## src/rtl/riscv_pkg.sv

```systemverilog
// Shared definitions for the machine-mode trap controller: CSR addresses,
// cause codes, controller states and the priority-encoder result type.
package riscv_pkg;

  localparam int XLEN = 64;

  localparam logic [11:0] CSR_MSTATUS = 12'h300;
  localparam logic [11:0] CSR_MIE     = 12'h304;
  localparam logic [11:0] CSR_MTVEC   = 12'h305;
  localparam logic [11:0] CSR_MEPC    = 12'h341;
  localparam logic [11:0] CSR_MCAUSE  = 12'h342;
  localparam logic [11:0] CSR_MTVAL   = 12'h343;
  localparam logic [11:0] CSR_MIP     = 12'h344;

  localparam logic [5:0] CAUSE_INST_MISALIGN = 6'd0;
  localparam logic [5:0] CAUSE_ILLEGAL       = 6'd2;
  localparam logic [5:0] CAUSE_BREAKPOINT    = 6'd3;
  localparam logic [5:0] CAUSE_LD_MISALIGN   = 6'd4;
  localparam logic [5:0] CAUSE_ST_MISALIGN   = 6'd6;
  localparam logic [5:0] CAUSE_ECALL_M       = 6'd11;

  localparam logic [5:0] CAUSE_MSI = 6'd3;
  localparam logic [5:0] CAUSE_MTI = 6'd7;
  localparam logic [5:0] CAUSE_MEI = 6'd11;

  typedef enum logic {
    ST_RUN   = 1'b0,
    ST_FLUSH = 1'b1
  } trap_state_e;

  typedef struct packed {
    logic       valid;
    logic       intr;
    logic [5:0] cause;
  } trap_sel_t;

  // Only address/instruction faults report a value in mtval.
  function automatic logic tval_kept(input trap_sel_t sel);
    return !sel.intr && (sel.cause == CAUSE_INST_MISALIGN || sel.cause == CAUSE_ILLEGAL ||
                         sel.cause == CAUSE_ST_MISALIGN   || sel.cause == CAUSE_LD_MISALIGN);
  endfunction

endpackage

```

## src/rtl/riscv_trap_prio.sv

```systemverilog
// Combinational trap priority encoder: enabled interrupts first, then
// synchronous exceptions in architectural priority order.
module riscv_trap_prio
  import riscv_pkg::*;
(
  input  logic      instmisalign,
  input  logic      illegal,
  input  logic      ebreak,
  input  logic      ecall,
  input  logic      stmisalign,
  input  logic      ldmisalign,
  input  logic      mei_en,
  input  logic      msi_en,
  input  logic      mti_en,
  output trap_sel_t sel
);

  always_comb begin
    sel = '0;
    if (mei_en)            sel = '{valid: 1'b1, intr: 1'b1, cause: CAUSE_MEI};
    else if (msi_en)       sel = '{valid: 1'b1, intr: 1'b1, cause: CAUSE_MSI};
    else if (mti_en)       sel = '{valid: 1'b1, intr: 1'b1, cause: CAUSE_MTI};
    else if (instmisalign) sel = '{valid: 1'b1, intr: 1'b0, cause: CAUSE_INST_MISALIGN};
    else if (illegal)      sel = '{valid: 1'b1, intr: 1'b0, cause: CAUSE_ILLEGAL};
    else if (ebreak)       sel = '{valid: 1'b1, intr: 1'b0, cause: CAUSE_BREAKPOINT};
    else if (ecall)        sel = '{valid: 1'b1, intr: 1'b0, cause: CAUSE_ECALL_M};
    else if (stmisalign)   sel = '{valid: 1'b1, intr: 1'b0, cause: CAUSE_ST_MISALIGN};
    else if (ldmisalign)   sel = '{valid: 1'b1, intr: 1'b0, cause: CAUSE_LD_MISALIGN};
  end

endmodule

```

## src/rtl/riscv_trap_ctrl.sv

```systemverilog
// Machine-mode trap controller with trap CSRs and a RUN/FLUSH sequencer.
// Define RISCV_TRAP_VECTORED_EN to enable vectored interrupt dispatch (mtvec.MODE=1).
module riscv_trap_ctrl
  import riscv_pkg::*;
(
  input  logic            i_riscv_clk,
  input  logic            i_riscv_rst,
  input  logic            i_riscv_trap_valid,
  input  logic [XLEN-1:0] i_riscv_trap_pc,
  input  logic [XLEN-1:0] i_riscv_trap_tval,
  input  logic            i_riscv_trap_instmisalign,
  input  logic            i_riscv_trap_illegal,
  input  logic            i_riscv_trap_ebreak,
  input  logic            i_riscv_trap_ecall,
  input  logic            i_riscv_trap_stmisalign,
  input  logic            i_riscv_trap_ldmisalign,
  input  logic            i_riscv_trap_mret,
  input  logic            i_riscv_trap_mei,
  input  logic            i_riscv_trap_msi,
  input  logic            i_riscv_trap_mti,
  input  logic            i_riscv_trap_csr_we,
  input  logic [11:0]     i_riscv_trap_csr_addr,
  input  logic [XLEN-1:0] i_riscv_trap_csr_wdata,
  output logic [XLEN-1:0] o_riscv_trap_csr_rdata,
  output logic            o_riscv_trap_gototrap,
  output logic            o_riscv_trap_returnfromtrap,
  output logic [XLEN-1:0] o_riscv_trap_tvec,
  output logic [XLEN-1:0] o_riscv_trap_mepc
);

  trap_state_e     state;
  logic            mstatus_mie;
  logic            mstatus_mpie;
  logic            mie_mei;
  logic            mie_msi;
  logic            mie_mti;
  logic [XLEN-1:0] mtvec_q;
  logic [XLEN-1:0] mepc_q;
  logic [XLEN-1:0] mcause_q;
  logic [XLEN-1:0] mtval_q;

  trap_sel_t       sel;
  logic            active;
  logic            csr_write;
  logic [XLEN-1:0] tvec_base;
  logic [XLEN-1:0] tvec_raw;
  logic [XLEN-1:0] mtvec_wdata;

  riscv_trap_prio u_prio (
    .instmisalign (i_riscv_trap_instmisalign),
    .illegal      (i_riscv_trap_illegal),
    .ebreak       (i_riscv_trap_ebreak),
    .ecall        (i_riscv_trap_ecall),
    .stmisalign   (i_riscv_trap_stmisalign),
    .ldmisalign   (i_riscv_trap_ldmisalign),
    .mei_en       (mstatus_mie & mie_mei & i_riscv_trap_mei),
    .msi_en       (mstatus_mie & mie_msi & i_riscv_trap_msi),
    .mti_en       (mstatus_mie & mie_mti & i_riscv_trap_mti),
    .sel          (sel)
  );

  assign active    = i_riscv_trap_valid & (state == ST_RUN) & ~i_riscv_rst;
  assign o_riscv_trap_gototrap       = active & sel.valid;
  assign o_riscv_trap_returnfromtrap = active & i_riscv_trap_mret & ~sel.valid;
  assign csr_write = i_riscv_trap_csr_we & (state == ST_RUN) & ~o_riscv_trap_gototrap;
  assign tvec_base = {mtvec_q[XLEN-1:2], 2'b00};
  assign o_riscv_trap_mepc = mepc_q;

`ifdef RISCV_TRAP_VECTORED_EN
  assign tvec_raw    = (mtvec_q[1:0] == 2'b01 && sel.intr) ?
                       tvec_base + {{(XLEN-8){1'b0}}, sel.cause, 2'b00} : tvec_base;
  assign mtvec_wdata = {i_riscv_trap_csr_wdata[XLEN-1:2], 1'b0,
                        i_riscv_trap_csr_wdata[1:0] == 2'b01};
`else
  assign tvec_raw    = tvec_base;
  assign mtvec_wdata = {i_riscv_trap_csr_wdata[XLEN-1:2], 2'b00};
`endif

  assign o_riscv_trap_tvec = i_riscv_rst ? '0 : tvec_raw;

  always_comb begin
    o_riscv_trap_csr_rdata = '0;
    case (i_riscv_trap_csr_addr)
      CSR_MSTATUS: o_riscv_trap_csr_rdata = {51'b0, 2'b11, 3'b0, mstatus_mpie, 3'b0, mstatus_mie, 3'b0};
      CSR_MIE:     o_riscv_trap_csr_rdata = {52'b0, mie_mei, 3'b0, mie_mti, 3'b0, mie_msi, 3'b0};
      CSR_MTVEC:   o_riscv_trap_csr_rdata = mtvec_q;
      CSR_MEPC:    o_riscv_trap_csr_rdata = mepc_q;
      CSR_MCAUSE:  o_riscv_trap_csr_rdata = mcause_q;
      CSR_MTVAL:   o_riscv_trap_csr_rdata = mtval_q;
      CSR_MIP:     o_riscv_trap_csr_rdata = {52'b0, i_riscv_trap_mei, 3'b0, i_riscv_trap_mti, 3'b0,
                                             i_riscv_trap_msi, 3'b0};
      default:     o_riscv_trap_csr_rdata = '0;
    endcase
  end

  // A trap overrides both the CSR port and mret; mret is applied after a CSR write.
  always_ff @(posedge i_riscv_clk or posedge i_riscv_rst) begin
    if (i_riscv_rst) begin
      state        <= ST_RUN;
      mstatus_mie  <= 1'b0;
      mstatus_mpie <= 1'b0;
      mie_mei      <= 1'b0;
      mie_msi      <= 1'b0;
      mie_mti      <= 1'b0;
      mtvec_q      <= '0;
      mepc_q       <= '0;
      mcause_q     <= '0;
      mtval_q      <= '0;
    end else begin
      case (state)
        ST_RUN:   if (o_riscv_trap_gototrap || o_riscv_trap_returnfromtrap) state <= ST_FLUSH;
        ST_FLUSH: state <= ST_RUN;
        default:  state <= ST_RUN;
      endcase
      if (o_riscv_trap_gototrap) begin
        mepc_q       <= {i_riscv_trap_pc[XLEN-1:1], 1'b0};
        mcause_q     <= {sel.intr, 57'b0, sel.cause};
        mtval_q      <= tval_kept(sel) ? i_riscv_trap_tval : '0;
        mstatus_mpie <= mstatus_mie;
        mstatus_mie  <= 1'b0;
      end else begin
        if (csr_write) begin
          case (i_riscv_trap_csr_addr)
            CSR_MSTATUS: begin
              mstatus_mie  <= i_riscv_trap_csr_wdata[3];
              mstatus_mpie <= i_riscv_trap_csr_wdata[7];
            end
            CSR_MIE: begin
              mie_msi <= i_riscv_trap_csr_wdata[3];
              mie_mti <= i_riscv_trap_csr_wdata[7];
              mie_mei <= i_riscv_trap_csr_wdata[11];
            end
            CSR_MTVEC:  mtvec_q  <= mtvec_wdata;
            CSR_MEPC:   mepc_q   <= {i_riscv_trap_csr_wdata[XLEN-1:1], 1'b0};
            CSR_MCAUSE: mcause_q <= i_riscv_trap_csr_wdata;
            CSR_MTVAL:  mtval_q  <= i_riscv_trap_csr_wdata;
            default: ;
          endcase
        end
        if (o_riscv_trap_returnfromtrap) begin
          mstatus_mie  <= mstatus_mpie;
          mstatus_mpie <= 1'b1;
        end
      end
    end
  end

endmodule
```

## config.mk

```make
export PLATFORM = asap7
export DESIGN_NAME = riscv_trap_ctrl
export DESIGN_NICKNAME = d
export VERILOG_FILES = /design/src/rtl/riscv_pkg.sv /design/src/rtl/riscv_trap_prio.sv /design/src/rtl/riscv_trap_ctrl.sv
export SDC_FILE = /design/constraint.sdc
export NUM_CORES = 1
export LEC_CHECK = 0
export BUFFER_PORTS_ARGS = -buffer_cell BUFx2_ASAP7_75t_R
export CAP_MARGIN = 5
export CORE_ASPECT_RATIO = 1.75
export CORE_MARGIN = 1
export CORE_UTILIZATION = 30
export CORNER = TC
export DETAILED_ROUTE_END_ITERATION = 10
export SYNTH_ARGS = -nofsm -noshare
export SYNTH_HDL_FRONTEND = slang
export SYNTH_HIERARCHICAL = 1
export SYNTH_MINIMUM_KEEP_SIZE = 0
export SYNTH_SLANG_ARGS = --single-unit
```

## constraint.sdc

```tcl
# times in ps, capacitances in fF
create_clock -name i_riscv_clk -period 1003 [get_ports i_riscv_clk]
set_input_delay 100.3 -clock i_riscv_clk [delete_from_list [all_inputs] [get_ports i_riscv_clk]]
set_output_delay 100.3 -clock i_riscv_clk [all_outputs]
set_load 2 [all_outputs]
```

## asap7_excerpts/config.mk

```make
# Some lines of asap7/config.mk
# The design's config.mk overrides what is set with ?=.
export DONT_USE_CELLS          = *x1p*_ASAP7* *xp*_ASAP7*
export DONT_USE_CELLS          += SDF* ICG*
export MIN_ROUTING_LAYER       ?= M2
export MIN_CLK_ROUTING_LAYER   ?= M4
export MAX_ROUTING_LAYER       ?= M7
```

## asap7_excerpts/tech.lef

```lef
# Some lines of asap7/lef/asap7_tech_1x_201209.lef
LAYER M1
  TYPE ROUTING ;
  DIRECTION VERTICAL ;
  PITCH 0.036 ;
  WIDTH 0.018 ;
END M1
LAYER M2
  TYPE ROUTING ;
  DIRECTION HORIZONTAL ;
  WIDTH 0.018 ;
  PITCH 0.045 0.036 ;
END M2
LAYER M3
  TYPE ROUTING ;
  DIRECTION VERTICAL ;
  PITCH 0.036 ;
  WIDTH 0.018 ;
END M3
LAYER M4
  TYPE ROUTING ;
  DIRECTION HORIZONTAL ;
  PITCH 0.048 ;
  WIDTH 0.024 ;
END M4
LAYER M5
  TYPE ROUTING ;
  DIRECTION VERTICAL ;
  PITCH 0.048 ;
  WIDTH 0.024 ;
END M5
LAYER M6
  TYPE ROUTING ;
  DIRECTION HORIZONTAL ;
  PITCH 0.064 ;
  WIDTH 0.032 ;
END M6
LAYER M7
  TYPE ROUTING ;
  DIRECTION VERTICAL ;
  PITCH 0.064 ;
  WIDTH 0.032 ;
  TYPE ROUTING ;
  DIRECTION VERTICAL ;
END M7
# Some lines of asap7/lef/asap7sc7p5t_28_R_1x_220121a.lef
SITE asap7sc7p5t
  CLASS CORE ;
  SIZE 0.054 BY 0.270 ;
END asap7sc7p5t
```

## asap7_excerpts/setRC.tcl

```tcl
# Some lines of asap7/setRC.tcl
# kohm/um and fF/um, for estimates until the routed wires are extracted.
set_layer_rc -layer M2 -resistance 4.62311E-02 -capacitance 1.84542E-01
set_layer_rc -layer M3 -resistance 3.63251E-02 -capacitance 1.53955E-01
set_layer_rc -layer M4 -resistance 2.03083E-02 -capacitance 1.89434E-01
set_layer_rc -layer M5 -resistance 1.93005E-02 -capacitance 1.71593E-01
set_layer_rc -layer M6 -resistance 1.18619E-02 -capacitance 1.76146E-01
set_layer_rc -layer M7 -resistance 1.25311E-02 -capacitance 1.47030E-01
set_wire_rc -signal -resistance 3.23151E-02 -capacitance 1.73323E-01
set_wire_rc -clock -resistance 5.13971E-02 -capacitance 1.44549E-01
```

## asap7_excerpts/cells.lib

```liberty
/* An excerpt, not the whole library; the values are those that the flow read. It holds, for a
   selection of cell families, the type with the most instances after synthesis of run 1. Some cells
   of the worst setup path after layout of run 1 are included. Delay tables are given for some arcs
   of that path, cut to the rows and columns near its slews and loads. Units and nominal conditions,
   the same in each file, are given once. Other cells, attributes and tables are omitted. */
/* asap7/lib/NLDM/asap7sc7p5t_AO_RVT_TT_nldm_211120.lib.gz */
library (asap7sc7p5t_AO_RVT_TT_nldm_211120) {
  delay_model : table_lookup;
  capacitive_load_unit (1,ff);
  leakage_power_unit : "1pW";
  time_unit : "1ps";
  voltage_unit : "1V";
  input_threshold_pct_fall : 50;
  input_threshold_pct_rise : 50;
  nom_temperature : 25;
  nom_voltage : 0.7;
  output_threshold_pct_fall : 50;
  output_threshold_pct_rise : 50;
  slew_lower_threshold_pct_fall : 10;
  slew_lower_threshold_pct_rise : 10;
  slew_upper_threshold_pct_fall : 90;
  slew_upper_threshold_pct_rise : 90;
  operating_conditions (PVT_0P7V_25C) {
    process : 1;
    temperature : 25;
    voltage : 0.7;
  }
  cell (AO21x1_ASAP7_75t_R) {
    area : 0.08748;
    leakage_power () {
      value : 121.333;
    }
    pin (Y) {
      direction : output;
      function : "(A1 * A2) + (B)";
    }
    pin (A1) {
      direction : input;
      capacitance : 0.556025;
    }
    pin (A2) {
      direction : input;
      capacitance : 0.57002;
    }
    pin (B) {
      direction : input;
      capacitance : 0.570737;
    }
  }
}
/* asap7/lib/NLDM/asap7sc7p5t_INVBUF_RVT_TT_nldm_220122.lib.gz */
library (asap7sc7p5t_INVBUF_RVT_TT_nldm_211120) {
  lu_table_template (delay_template_7x7_x1) {
    variable_1 : input_net_transition;
    variable_2 : total_output_net_capacitance;
  }
  cell (BUFx3_ASAP7_75t_R) {
    area : 0.08748;
    pin (Y) {
      direction : output;
      function : "A";
      timing () {
        related_pin : "A";
        timing_sense : positive_unate;
        timing_type : combinational;
        cell_rise (delay_template_7x7_x1) {
          index_1 ("80, 160");
          index_2 ("11.52, 23.04, 46.08");
          values ( \
            "47.4627, 62.842, 93.3083", \
            "57.2867, 72.6131, 103.187" \
          );
        }
      }
    }
    pin (A) {
      direction : input;
      capacitance : 0.62959;
    }
  }
  cell (INVx1_ASAP7_75t_R) {
    area : 0.04374;
    leakage_power () {
      value : 51.1588;
    }
    pin (Y) {
      direction : output;
      function : "!A";
    }
    pin (A) {
      direction : input;
      capacitance : 0.619928;
    }
  }
  cell (INVx3_ASAP7_75t_R) {
    area : 0.0729;
    pin (Y) {
      direction : output;
      function : "!A";
      timing () {
        related_pin : "A";
        timing_sense : negative_unate;
        timing_type : combinational;
        cell_rise (delay_template_7x7_x1) {
          index_1 ("40, 80");
          index_2 ("11.52, 23.04, 46.08");
          values ( \
            "32.3012, 47.6313, 77.7937", \
            "44.1466, 62.6598, 93.1157" \
          );
        }
      }
    }
    pin (A) {
      direction : input;
      capacitance : 1.76686;
    }
  }
}
/* asap7/lib/NLDM/asap7sc7p5t_SEQ_RVT_TT_nldm_220123.lib */
library (asap7sc7p5t_SEQ_RVT_TT_nldm_220123) {
  lu_table_template (delay_template_7x7) {
    variable_1 : input_net_transition;
    variable_2 : total_output_net_capacitance;
  }
  cell (DFFASRHQNx1_ASAP7_75t_R) {
    area : 0.37908;
    leakage_power () {
      value : 288.555;
    }
    pin (QN) {
      direction : output;
      function : "IQN";
      timing () {
        related_pin : "CLK";
        timing_sense : non_unate;
        timing_type : rising_edge;
        cell_fall (delay_template_7x7) {
          index_1 ("10, 20");
          index_2 ("1.44, 2.88");
          values ( \
            "59.8579, 68.9454", \
            "63.2169, 72.3062" \
          );
        }
      }
    }
    pin (CLK) {
      direction : input;
      capacitance : 0.462899;
    }
    pin (D) {
      direction : input;
      capacitance : 0.561679;
    }
    pin (RESETN) {
      direction : input;
      capacitance : 0.73979;
    }
    pin (SETN) {
      direction : input;
      capacitance : 1.07945;
    }
    ff (IQN,IQNN) {
      clear : "!SETN";
      clocked_on : "CLK";
      next_state : "!D";
      preset : "!RESETN";
    }
  }
}
/* asap7/lib/NLDM/asap7sc7p5t_SIMPLE_RVT_TT_nldm_211120.lib.gz */
library (asap7sc7p5t_SIMPLE_RVT_TT_nldm_211120) {
  lu_table_template (delay_template_7x7_x1) {
    variable_1 : input_net_transition;
    variable_2 : total_output_net_capacitance;
  }
  cell (AND3x1_ASAP7_75t_R) {
    area : 0.08748;
    pin (Y) {
      direction : output;
      function : "(A * B * C)";
      timing () {
        related_pin : "B";
        timing_sense : positive_unate;
        timing_type : combinational;
        cell_rise (delay_template_7x7_x1) {
          index_1 ("20, 40");
          index_2 ("1.44, 2.88");
          values ( \
            "30.0796, 36.5231", \
            "34.1009, 40.6426" \
          );
        }
      }
    }
    pin (A) {
      direction : input;
      capacitance : 0.589755;
    }
    pin (B) {
      direction : input;
      capacitance : 0.553015;
    }
    pin (C) {
      direction : input;
      capacitance : 0.55229;
    }
  }
  cell (OR3x1_ASAP7_75t_R) {
    area : 0.08748;
    pin (Y) {
      direction : output;
      function : "(A) + (B) + (C)";
      timing () {
        related_pin : "B";
        timing_sense : positive_unate;
        timing_type : combinational;
        cell_rise (delay_template_7x7_x1) {
          index_1 ("20, 40");
          index_2 ("2.88, 5.76");
          values ( \
            "27.5411, 39.0138", \
            "31.7771, 43.2836" \
          );
        }
      }
    }
    pin (A) {
      direction : input;
      capacitance : 0.591509;
    }
    pin (B) {
      direction : input;
      capacitance : 0.553062;
    }
    pin (C) {
      direction : input;
      capacitance : 0.553348;
    }
  }
  cell (OR4x1_ASAP7_75t_R) {
    area : 0.10206;
    pin (Y) {
      direction : output;
      function : "(A) + (B) + (C) + (D)";
      timing () {
        related_pin : "C";
        timing_sense : positive_unate;
        timing_type : combinational;
        cell_rise (delay_template_7x7_x1) {
          index_1 ("40, 80, 160");
          index_2 ("2.88, 5.76");
          values ( \
            "33.0169, 44.5532", \
            "39.1645, 50.7206", \
            "47.0109, 58.4766" \
          );
        }
      }
    }
    pin (A) {
      direction : input;
      capacitance : 0.596175;
    }
    pin (B) {
      direction : input;
      capacitance : 0.551855;
    }
    pin (C) {
      direction : input;
      capacitance : 0.547777;
    }
    pin (D) {
      direction : input;
      capacitance : 0.567232;
    }
  }
}
```

Cells and area after synthesis of run 1, for the excerpt's cell types
- cells by type (cell type ; count ; total area (um^2)):
    DFFASRHQNx1 ; 259 ; 98.182
    INVx1 ; 160 ; 6.998
    AO21x1 ; 138 ; 12.072
    OR3x1 ; 25 ; 2.187
    BUFx3 ; 17 ; 1.487
    AND3x1 ; 7 ; 0.612
    OR4x1 ; 5 ; 0.510
    types not in the excerpt (24) ; 887 ; 94.420
    total ; 1498 ; 216.469

Slew, load and delay along the final worst setup path of run 1
Loads are pin plus wire capacitance. Wire resistance can move a delay away from a plain table lookup.
- path kind: register to output
- clock arrival at the launching flip-flop: 86.9 ps
- arcs (cell type ; timing arc ; edges ; wire delay to the input (ps) ; input slew (ps) ; load (fF) ; arc delay (ps)):
    DFFASRHQNx1 ; CLK to QN ; rise to fall ; 0.0 ; 17.2 ; 2.71 ; 70.2
    INVx1 ; A to Y ; fall to rise ; 0.2 ; 37.3 ; 2.44 ; 24.9
    AND3x1 ; B to Y ; rise to rise ; 0.2 ; 30.5 ; 2.28 ; 35.8
    OR3x1 ; B to Y ; rise to rise ; 0.5 ; 26.8 ; 4.54 ; 35.3
    OR4x1 ; C to Y ; rise to rise ; 0.5 ; 44.7 ; 3.25 ; 34.7
    INVx1 ; A to Y ; rise to fall ; 1.0 ; 33.5 ; 1.45 ; 16.4
    OR3x1 ; B to Y ; fall to fall ; 0.1 ; 17.9 ; 4.59 ; 45.7
    INVx3 ; A to Y ; fall to rise ; 0.9 ; 41.7 ; 40.91 ; 62.0
    BUFx3 ; A to Y ; rise to rise ; 12.1 ; 142.2 ; 36.66 ; 80.4
    BUFx2 ; A to Y ; rise to rise ; 11.8 ; 128.4 ; 2.13 ; 42.5
- arrival time: 562.2 ps
- required time: 902.7 ps
- setup slack: 340.5 ps

==> results of run 1 <==
==> per-layer routing <==
metal	share of wire [%]	track usage (%)
M6	0	0
M3	50	21.07
M7	0	0
M5	3.7	2.324
M2	36	21.76
M4	10	2.586
==> path summary, 6_finish.rpt <==
kind | endpoint | slack, ps | from | cells past startpoint
setup / recovery | o_riscv_trap_gototrap | 341 | mstatus_mie | 9
hold / removal | mtvec_q[39] | 36 | i_riscv_trap_csr_wdata[39] | 2
setup reg to reg | mtvec_q[49] | 344 | mstatus_mie | 12
hold reg to reg | mtval_q[50] | 72 | mtval_q[50] | 2
max in group asynchronous | mcause_q[37] | 567 | i_riscv_rst | 4
min in group asynchronous | mtvec_q[60] | 210 | i_riscv_rst | 3
==> synthesized netlist by cell type, types with 7 or more instances <==
library cell             count  share of area (%)
DFFASRHQNx1_ASAP7_75t_R    259                 45
INVx1_ASAP7_75t_R          160                3.2
AO21x1_ASAP7_75t_R         138                5.6
AND2x2_ASAP7_75t_R         135                5.5
NAND2x1_ASAP7_75t_R        133                5.4
OA21x2_ASAP7_75t_R         131                6.2
BUFx2_ASAP7_75t_R           95                3.2
NOR2x1_ASAP7_75t_R          72                2.9
OA211x2_ASAP7_75t_R         69                3.7
AO221x1_ASAP7_75t_R         64                4.3
OAI22x1_ASAP7_75t_R         49                3.3
AO221x2_ASAP7_75t_R         46                3.4
OA22x2_ASAP7_75t_R          25                1.7
OR3x1_ASAP7_75t_R           25                1.0
BUFx3_ASAP7_75t_R           17               0.69
BUFx6f_ASAP7_75t_R          17                1.1
NAND2x2_ASAP7_75t_R         13               0.88
AND3x1_ASAP7_75t_R           7               0.28
NAND3x1_ASAP7_75t_R          7               0.52
OR5x1_ASAP7_75t_R            7               0.38
==> stage by stage <==
step	hold WS [ps]	setup slack, ps
after global routing	31.18	309.7
after CTS	32.31	328.4
after detailed placement	70.57	323.7
after floorplan	68.96	105.5
final	35.74	340.5
after global placement	71.74	328.7
==> worst register-to-register path, stage by stage, from the launching register on <==
cell and delay [ps]:
DFFASRHQNx1_ASAP7_75t_R 68, INVx1_ASAP7_75t_R 22, AND3x1_ASAP7_75t_R 27, OR3x1_ASAP7_75t_R 47, OR4x1_ASAP7_75t_R 55, INVx1_ASAP7_75t_R 20, OR3x1_ASAP7_75t_R 34, INVx3_ASAP7_75t_R 53
BUFx3_ASAP7_75t_R 87, OR5x1_ASAP7_75t_R 72, BUFx6f_ASAP7_75t_R 46, NAND2x1_ASAP7_75t_R 80, OA21x2_ASAP7_75t_R 27
==> layout make-up <==
class	count	area, sq um
fillers	3405	453.4
multi-input cells	942	99.71
flip-flops and latches	259	98.18
repair buffers	429	32.78
tie cells	264	11.55
well taps	262	7.640
inverters	160	7.071
clock buffers	22	5.555
clock inverters	4	0.3937
==> logic make-up after synthesis <==
logic type | after synthesis | synth area share (%)
flops | 259 | 45.36
other cells | 3 | 0.06062
simple gates | 414 | 17.53
compound gates | 528 | 28.52
buf+inv | 294 | 8.534
==> power groups by stage <==
stage               Sequential [uW]  Clock, uW  Combinational, uW
CTS                             288        232                168
global placement                293          0                166
finish                          287        229                169
global route                    289        241                178
floorplan                       295          0                117
detailed placement              294          0                167
==> flip-flops by register name (all words and copies together), names as in the netlist <==
name / flops
mcause_q: 64
mtval_q: 64
o_riscv_trap_mepc: 63
mtvec_q: 62
mie_mei: 1
mie_msi: 1
mie_mti: 1
mstatus_mie: 1
mstatus_mpie: 1
state: 1
==> parameters.txt, run 1 <==
Parameter                              Value

Power
  Leak Pwr    0.1986 uW
  Power consumption    685.3 uW
  Seq pwr share    41.9%
  P_int    471.2 uW
  PwrDens    2607 mW/mm^2
  Clock group share of total power    33.4%
  Sw Pwr    213.9 uW
  Switching part of the total power    31.21%
  Peak supply drop    1.236 mV
  Combinational fraction of design power    24.7%

Placed design
  Placer Congestion    0.5498
  Port Buffers    407
  Post-Place Cells    2314
  Post-DP HPWL    4534 microns
  Dpl cell area    256.1 sq um

Drt
  Initial DRC Count    506
  Average wire length per cell after detail routing    3.026 microns
  Routed wl M4    743 microns
  Wire length after detailed routing    7087 microns
  Detail Route M3 WL    3537 microns
  First-pass iteration count of the detailed router    5
  DRC violation count after routing    0
  Number of antenna-violating nets in the routed design    0
  Routed vias    17836
  M2 Wirelength    2546 microns
  Via density per instance    7.616

Clock tree
  H-tree levels    1
  Clock Pin Slew Worst Setup and Hold Paths    25 ps
  Deepest clock path buffer count    3
  Clock latency at the later pin of the worst-skew pair    87 ps
  Root buf cell    BUFx8_ASAP7_75t_R
  Quantity of hold-fixing buffers added after cts    0
  Gates resized, CTS repair    0
  TritonCTS Buffers    15
  Clock tree from TritonCTS    built
  Number of sinks on the clock net    259
  Post-CTS setup buffers    0

Synthesis
  Share of synthesized area occupied by flip-flops and latches    45.36%
  Gate count of the mapped netlist    1498
  Distinct cell type count of the synthesized netlist    31
  Synth Register Bits    259
  Ys Warns    33
  Synth Area per Inst    0.1445 sq um
  Netlist Area Pre-Place    216.5 sq um
  Prevailing post-synth register cell    DFFASRHQNx1_ASAP7_75t_R
  Share of flip-flops with an asynchronous set or reset after synthesis    100.0%

Cells and area
  Highest-count cells in the layout ignoring fill and taps    BUFx2_ASAP7_75t_R (407), DFFASRHQNx1_ASAP7_75t_R (259), TIEHIx1_ASAP7_75t_R (259)
  Most common cell after layout, fill and taps aside    BUFx2_ASAP7_75t_R
  Ratio of cells with drive above 1 in the final layout    42.40%
  Net count reported at finish    2289
  Layout Area Growth over Synthesis    21.44%
  Area of all placed cells without fillers    262.9 sq um
  Share of the core filled with cells    36.70%
  Number of cells in the finished layout apart from fillers    2342
  Total inserted antenna cells    0

Die
  Core Box Area    716.2 sq um
  Die footprint    837.2 sq um
  Number of top-level pins    412
  Number of rows created at floorplan    131
  Height of the chip    37.53 microns
  Starting density of the core    30.22%
  X dimension of the die    22.31 microns

GRT
  Vias in the first global route    16239
  First-pass GRT wire length    10200 microns
  Total routing usage reported by global routing    9.831%
  Overall overflow remaining after global route    0
  Largest net degree at the start of global routing    138

STA
  Number of endpoints with negative hold slack in the final report    0
  Min Tclk post-route    662.5 ps
  Final Max Tran Viols    0
  Worst slew margin relative to its limit    25.45%
  Final total negative setup slack    0 ps
  Worst clock skew    8.329 ps
  Final worst-path cycle share    66.05%
  Fmax achieved    1509 MHz
  Final setup violation count    0
  RSZ-0062 raised after global routing    false
  Transition time of the tightest slew-check pin    238.6 ps

Critical path
  Worst path arrival time    562 ps
  Kind of start point of the critical path    flop
  Cells along the critical path    INVx1, AND3x1, OR3x1, OR4x1, INVx1, OR3x1, INVx3, BUFx3, BUFx2
  Worst setup EP type    output pin
  CP peak stage delay    80 ps
  Critical path's top delay family    buffers and inverters
  Library cell contributing the largest single delay on the critical path    BUFx3_ASAP7_75t_R
  Critical-path maximum fanout    40
  Bufs and invs on worst path    5
  Data required time at the worst endpoint    903 ps
  Worst Setup Path Type    reg -> out

Run status
  Result of the run    finished clean

Min path
  Class of the most critical hold timing path    in -> reg

Job
  # Max-Cap Violations    0
(Power assumes the default switching activity.)
==> inputs of run 2 (changes only) <==
==> constraint.sdc (replaced) <==
# times in ps, capacitances in fF
create_clock -name i_riscv_clk -period 620 [get_ports i_riscv_clk]
set_input_delay 62 -clock i_riscv_clk [delete_from_list [all_inputs] [get_ports i_riscv_clk]]
set_output_delay 62 -clock i_riscv_clk [all_outputs]
set_load 2 [all_outputs]
==> parameters.txt, run 2 (synthesis results as in run 1) <==
Parameter                              Value

Critical path
  Library cell contributing the largest single delay on the critical path    DFFASRHQNx1_ASAP7_75t_R
  Worst reg2reg path startpoint    mstatus_mie
  Cells along the critical path    INVx1, AND3x1, OR3x1, OR4x1, INVx1, OR3x1, INVx3, BUFx3, BUFx2
  CP peak stage delay    70 ps (-10 ps)
  Data required time at the worst endpoint    558 ps (-345 ps)
  Worst setup EP type    output pin
  Worst Setup Path Type    reg -> out
  Worst path arrival time    523 ps (-39 ps)
  Critical path's top delay family    simple AND/OR/NAND/NOR gates
  Beginning of the critical path    mstatus_mie
  Bufs and invs on worst path    5 (unchanged)
  Kind of start point of the critical path    flop
  Setup slack, reg-to-reg    56 ps (-288 ps)
  Critical-path maximum fanout    41 (+2.5%)

Cells and area
  Layout Area Growth over Synthesis    23.30%
  Ratio of cells with drive above 1 in the final layout    44.10% (+1.7 points)
  Net count reported at finish    2353 (+2.8%)
  Most common cell after layout, fill and taps aside    BUFx2_ASAP7_75t_R
  Total inserted antenna cells    0 (unchanged)
  Share of the core filled with cells    37.27% (+0.56 points)
  Highest-count cells in the layout ignoring fill and taps    BUFx2_ASAP7_75t_R (456), DFFASRHQNx1_ASAP7_75t_R (259), TIEHIx1_ASAP7_75t_R (259)
  Number of filler cells placed in the layout    3441 (+1.1%)

Clock tree
  H-tree levels    1 (unchanged)
  Deepest clock path buffer count    3 (unchanged)
  Clock Pin Slew Worst Setup and Hold Paths    17 ps (-8 ps)
  Root buf cell    BUFx8_ASAP7_75t_R
  Clock latency at the later pin of the worst-skew pair    86 ps (about the same)
  Number of sinks on the clock net    259 (unchanged)
  Clock tree from TritonCTS    built
  Gates resized, CTS repair    0 (unchanged)
  TritonCTS Buffers    15 (unchanged)

STA
  Fmax achieved    1709 MHz
  Min Tclk post-route    585.1 ps
  Final setup violation count    0 (unchanged)
  Worst slew margin relative to its limit    17.36% (-8.1 points)
  RSZ-0062 raised after global routing    false
  Worst clock skew    8.135 ps (-0.1933 ps)
  Worst hold-check slack    4.936 ps (-30.80 ps)
  Final Max Tran Viols    0 (unchanged)
  Transition time of the tightest slew-check pin    264.4 ps (+25.87 ps)
  Final total negative setup slack    0 ps (unchanged)
  Final worst-path cycle share    94.38%
  Number of endpoints with negative hold slack in the final report    0 (unchanged)

Min path
  Class of the most critical hold timing path    in -> reg
  Worst Hold Launch    i_riscv_rst

Drt
  M2 Wirelength    2382 microns (-6.4%)
  Wire length after detailed routing    7080 microns (about the same)
  Via density per instance    7.514 (-1.3%)
  Initial DRC Count    468 (-7.5%)
  Routed wl M4    738 microns (-0.67%)
  Number of antenna-violating nets in the routed design    0 (unchanged)
  DRC violation count after routing    0 (unchanged)
  First-pass iteration count of the detailed router    6 (+1)
  Routed vias    18070 (+1.3%)
  Average wire length per cell after detail routing    2.944 microns (-2.7%)
  Detail Route M3 WL    3665 microns (+3.6%)

Power
  PwrDens    4091 mW/mm^2 (+57%)
  Peak supply drop    2.064 mV (+67%)
  Leak Pwr    0.2032 uW (+2.3%)

Placed design
  Port Buffers    407 (unchanged)
  Placer Congestion    0.5493 (about the same)
  Post-DP HPWL    4878 microns (+7.6%)

Die
  Number of top-level pins    412 (unchanged)
  Height of the chip    37.53 microns (unchanged)
  Die footprint    837.2 sq um (unchanged)
  Starting density of the core    30.22% (unchanged)
  X dimension of the die    22.31 microns (unchanged)
  Number of rows created at floorplan    131 (unchanged)
  Core Box Area    716.2 sq um (unchanged)

GRT
  Overall overflow remaining after global route    0 (unchanged)
  Total routing usage reported by global routing    9.801% (-0.030 points)
  Largest net degree at the start of global routing    129 (-6.5%)
  Vias in the first global route    16599 (+2.2%)
  First-pass GRT wire length    10200 microns (about the same)

Job
  # Max-Cap Violations    0 (unchanged)

Run status
  Result of the run    finished clean
run 2: changes by cell type in the layout (fill, tap and decap cells not counted), moves of 2 or more:
cell | previous run | this run
INVx3_ASAP7_75t_R | 3 | 5
BUFx8_ASAP7_75t_R | 7 | 5
BUFx3_ASAP7_75t_R | 15 | 28
BUFx2_ASAP7_75t_R | 407 | 456
BUFx6f_ASAP7_75t_R | 4 | 8
BUFx24_ASAP7_75t_R | 2 | 0
run 2: area by class of cell:
class                      count  area, sq um  area share, %
multi-input combinational    942        99.71          37.36
sequential                   259        98.18          36.78
timing repair buffer         493        37.32          13.98
tie                          264        11.55          4.326
tap                          262        7.640          2.862
inverter                     160        7.130          2.671
clock buffer                  19        4.870          1.824
clock inverter                 6       0.5103         0.1912
run 2: per-stage QoR:
stage / instance area (sq um) / total power, uW / setup WS, ps / cells
after floorplan: 227.9 / 663.2 / 125.5 / 1759
after global placement: 258.0 / 744.8 / 66.93 / 2332
after detailed placement: 258.0 / 747.7 / 64.20 / 2332
after CTS: 266.1 / 1097 / 32.64 / 2394
after global routing: 266.9 / 1125 / 13.78 / 2405
final: 266.9 / 1092 / 34.85 / 2405
run 2: what timing repair did:
item / CTS / global route
setup buffers: 0 / 0
setup endpoints to repair: 0 / 0
hold buffers: 37 / 11
hold endpoints to repair: 37 / 11
run 2: layer usage:
layer	share of wire (%)	GRT usage, %	vias to the layer above
M2	34	20.54	10193
M6	0	0	0
M1	-	-	6194
M4	10	2.462	223
M5	4.1	2.715	2
M3	52	21.75	1458
M7	0	0	-
run 2: worst paths after layout:
check	end	cells after the start
max	o_riscv_trap_gototrap	9
min	state	2
max reg2reg	o_riscv_trap_mepc[61]	12
min reg2reg	mie_msi	2
max in group asynchronous	mcause_q[24]	3
min in group asynchronous	mtvec_q[57]	2
run 2: report_power, final:
part           switching (uW)  internal [uW]  total (uW)
sequential               21.9            443         465
combinational             147            132         279
clock                     179            168         348
==> inputs of run 3 (changes only) <==
--- a/config.mk
+++ b/config.mk
@@ -12,8 +12,7 @@
 export CORE_UTILIZATION = 30
 export CORNER = TC
 export DETAILED_ROUTE_END_ITERATION = 10
+export PLACE_DENSITY = 0.5
 export SYNTH_ARGS = -nofsm -noshare
 export SYNTH_HDL_FRONTEND = slang
-export SYNTH_HIERARCHICAL = 1
-export SYNTH_MINIMUM_KEEP_SIZE = 0
 export SYNTH_SLANG_ARGS = --single-unit
==> parameters.txt, run 3 <==
Parameter                              Value

Run status
  Result of the run    finished clean

Die
  X dimension of the die    23.51 microns (+5.4%)
  Number of top-level pins    412 (unchanged)
  Height of the chip    39.63 microns (+5.6%)
  Number of rows created at floorplan    139 (+6.1%)
  Core Box Area    804.6 sq um (+12%)
  Die footprint    931.6 sq um (+11%)
  Starting density of the core    30.18% (-0.045 points)

GRT
  Vias in the first global route    18960 (+14%)
  Total routing usage reported by global routing    11.53% (+1.7 points)
  Overall overflow remaining after global route    0 (unchanged)
  Largest net degree at the start of global routing    113 (-12%)
  First-pass GRT wire length    12990 microns (+27%)

Critical path
  CP peak stage delay    90 ps (+19 ps)
  Worst Setup Path Type    in -> out
  Worst setup EP type    output pin
  Library cell contributing the largest single delay on the critical path    OR2x2_ASAP7_75t_R
  Critical-path maximum fanout    33 (-20%)
  Worst path arrival time    427 ps (-96 ps)
  Kind of start point of the critical path    input pin
  Data required time at the worst endpoint    558 ps (about the same)
  Cells along the critical path    BUFx2, OR2x2, OR4x1, BUFx3, OR2x2, OA222x2, INVx1, BUFx2

Synthesis
  Count leader, synth    DFFASRHQNx1_ASAP7_75t_R
  Distinct cell type count of the synthesized netlist    37 (+19%)
  Gate count of the mapped netlist    1676 (+12%)
  Synthesized-area fraction occupied by ao, oa, aoi and oai cells    33.70% (+5.2 points)
  Post-synthesis adder-cell area fraction    0% (unchanged)
  Cell taking the most area after synthesis    DFFASRHQNx1_ASAP7_75t_R
  Synth Register Bits    259 (unchanged)
  Netlist Area Pre-Place    242.8 sq um (+12%)
  Prevailing post-synth register cell    DFFASRHQNx1_ASAP7_75t_R
  Top cells by instance count after synthesis    DFFASRHQNx1_ASAP7_75t_R (259), INVx1_ASAP7_75t_R (246), BUFx2_ASAP7_75t_R (163)
  Simple logic cell fraction of the synthesized area    15.74% (-1.8 points)
  Share of flip-flops with an asynchronous set or reset after synthesis    100.0% (unchanged)
  Synth top area cells    DFFASRHQNx1_ASAP7_75t_R (40%), OA22x2_ASAP7_75t_R (9.1%), OA21x2_ASAP7_75t_R (6.6%), AO211x2_ASAP7_75t_R (6.3%), BUFx2_ASAP7_75t_R (4.9%)
  Synth Area per Inst    0.1449 sq um (+0.25%)
  Post-synthesis share of cell area spent on xor and xnor gates    0% (unchanged)
  Ys Warns    1 (-97%)
  Share of synthesized area occupied by flip-flops and latches    40.44% (-4.9 points)
  Area share of the largest cell type after synthesis    40.44% (-4.9 points)
  Combinational family with the most area after synthesis    compound AO/OA/AOI/OAI gates

Drt
  Via density per instance    8.190 (+9.0%)
  Initial DRC Count    397 (-15%)
  DRC violation count after routing    0 (unchanged)
  Number of antenna-violating nets in the routed design    0 (unchanged)
  Routed vias    20762 (+15%)
  Average wire length per cell after detail routing    3.668 microns (+25%)
  Wire length after detailed routing    9299 microns (+31%)
  First-pass iteration count of the detailed router    4 (-2)

STA
  Min Tclk post-route    488.8 ps (-96.31 ps)
  Final worst-path cycle share    78.84% (-16 points)
  Worst clock skew    9.779 ps (+1.644 ps)
  Fmax achieved    2046 MHz (+20%)
  Final total negative setup slack    0 ps (unchanged)
  Final setup violation count    0 (unchanged)
  Final Max Tran Viols    0 (unchanged)
  Transition time of the tightest slew-check pin    290.8 ps (+26.38 ps)
  Number of endpoints with negative hold slack in the final report    0 (unchanged)
  Worst slew margin relative to its limit    9.121% (-8.2 points)
  RSZ-0062 raised after global routing    false

Placed design
  Port Buffers    407 (unchanged)
  Placer Congestion    0.5426 (-1.2%)
  Post-DP HPWL    5612 microns (+15%)
  Dpl cell area    282.5 sq um (+9.5%)

Job
  # Max-Cap Violations    0 (unchanged)

Clock tree
  Number of sinks on the clock net    259 (unchanged)
  Clock tree from TritonCTS    built
  Deepest clock path buffer count    3 (unchanged)
  Post-CTS setup buffers    0 (unchanged)
  H-tree levels    1 (unchanged)
  TritonCTS Buffers    16 (+1)
  Clock latency at the later pin of the worst-skew pair    90 ps (+5 ps)
  Clock Pin Slew Worst Setup and Hold Paths    21 ps (+4 ps)
  Root buf cell    BUFx8_ASAP7_75t_R

Cells and area
  Most common cell after layout, fill and taps aside    BUFx2_ASAP7_75t_R
  Net count reported at finish    2467 (+4.8%)
  Layout Area Growth over Synthesis    19.79%
  Area of all placed cells without fillers    290.9 sq um (+9.0%)
  Ratio of cells with drive above 1 in the final layout    47.32% (+3.2 points)
  Total inserted antenna cells    0 (unchanged)
  Highest-count cells in the layout ignoring fill and taps    BUFx2_ASAP7_75t_R (435), DFFASRHQNx1_ASAP7_75t_R (259), TIEHIx1_ASAP7_75t_R (259)

Power
  Peak supply drop    2.477 mV (+20%)
  Leak Pwr    0.2227 uW (+9.6%)
  PwrDens    3692 mW/mm^2 (-9.8%)

Min path
  Class of the most critical hold timing path    in -> reg
-- run 3: layout make-up --
class / count / area, sq um
tie cells: 262 / 11.46
repair buffers: 472 / 35.72
flip-flops and latches: 259 / 98.18
multi-input cells: 989 / 120.1
clock buffers: 21 / 5.701
inverters: 249 / 11.07
well taps: 278 / 8.106
clock inverters: 5 / 0.5686
fillers: 3954 / 513.7
-- run 3: where the power goes --
part           internal, uW  switching [uW]
sequential              402            30.3
combinational           116             132
clock                   199             194
-- run 3: logic make-up (layout without fill, tap and decap cells) --
family                 after synthesis  count (layout)
AND/OR/NAND/NOR                    421             421
AO/OA/AOI/OAI                      568             568
buffers and inverters              426             747
other                                2             262
flip-flops                         259             259
-- run 3: path summary, 6_finish.rpt --
| kind | startpoint | end | slack [ps] | cells after the start |
|---|---|---|---|---|
| worst min register to register | mtval_q[1] | mtval_q[1] | 73 | 2 |
| worst max register to register | mstatus_mie | mtval_q[56] | 176 | 7 |
| worst max-delay path | i_riscv_trap_csr_addr[4] | o_riscv_trap_csr_rdata[22] | 131 | 8 |
| min in group asynchronous | i_riscv_rst | mtval_q[6] | 21 | 4 |
| max in group asynchronous | i_riscv_rst | mtvec_q[38] | 279 | 6 |
| worst min-delay path | i_riscv_trap_csr_wdata[20] | mcause_q[20] | 6 | 2 |
-- run 3: critical path: cells and delay by family --
| kind | cells | cell delay, ps |
|---|---|---|
| buffers and inverters | 4 | 90 |
| AOI/OAI and AO/OA | 1 | 64 |
| and+or+nand+nor | 3 | 164 |
-- run 3: what timing repair did --
action | in CTS | in global routing
hold endpoints to repair | 65 | 0
resized for setup | 0 | 0
hold buffers | 28 | 0
-- run 3: per-layer routing --
metal  vias up  track usage (%)  wire [microns]
M5           0            2.326             287
M2       11959            26.57            3444
M7           -                0               0
M6           0                0               0
M1        6859                -               -
M3        1700            24.62            4647
M4         244            2.389             920
-- run 3: metrics by stage --
stage / util (%) / total power, uW / setup WS (ps) / cells / hold WS, ps
after floorplan: - / 603.1 / 64.36 / 1936 / 68.62
after global placement: 35.12 / 683.5 / 138.7 / 2481 / 73.33
after global routing: 36.15 / 1108 / 121.4 / 2535 / 0.2061
after CTS: 36.15 / 1079 / 139.8 / 2535 / 0.1929
final: 36.15 / 1074 / 131.2 / 2535 / 5.661
after detailed placement: 35.12 / 685.9 / 141.0 / 2481 / 73.51
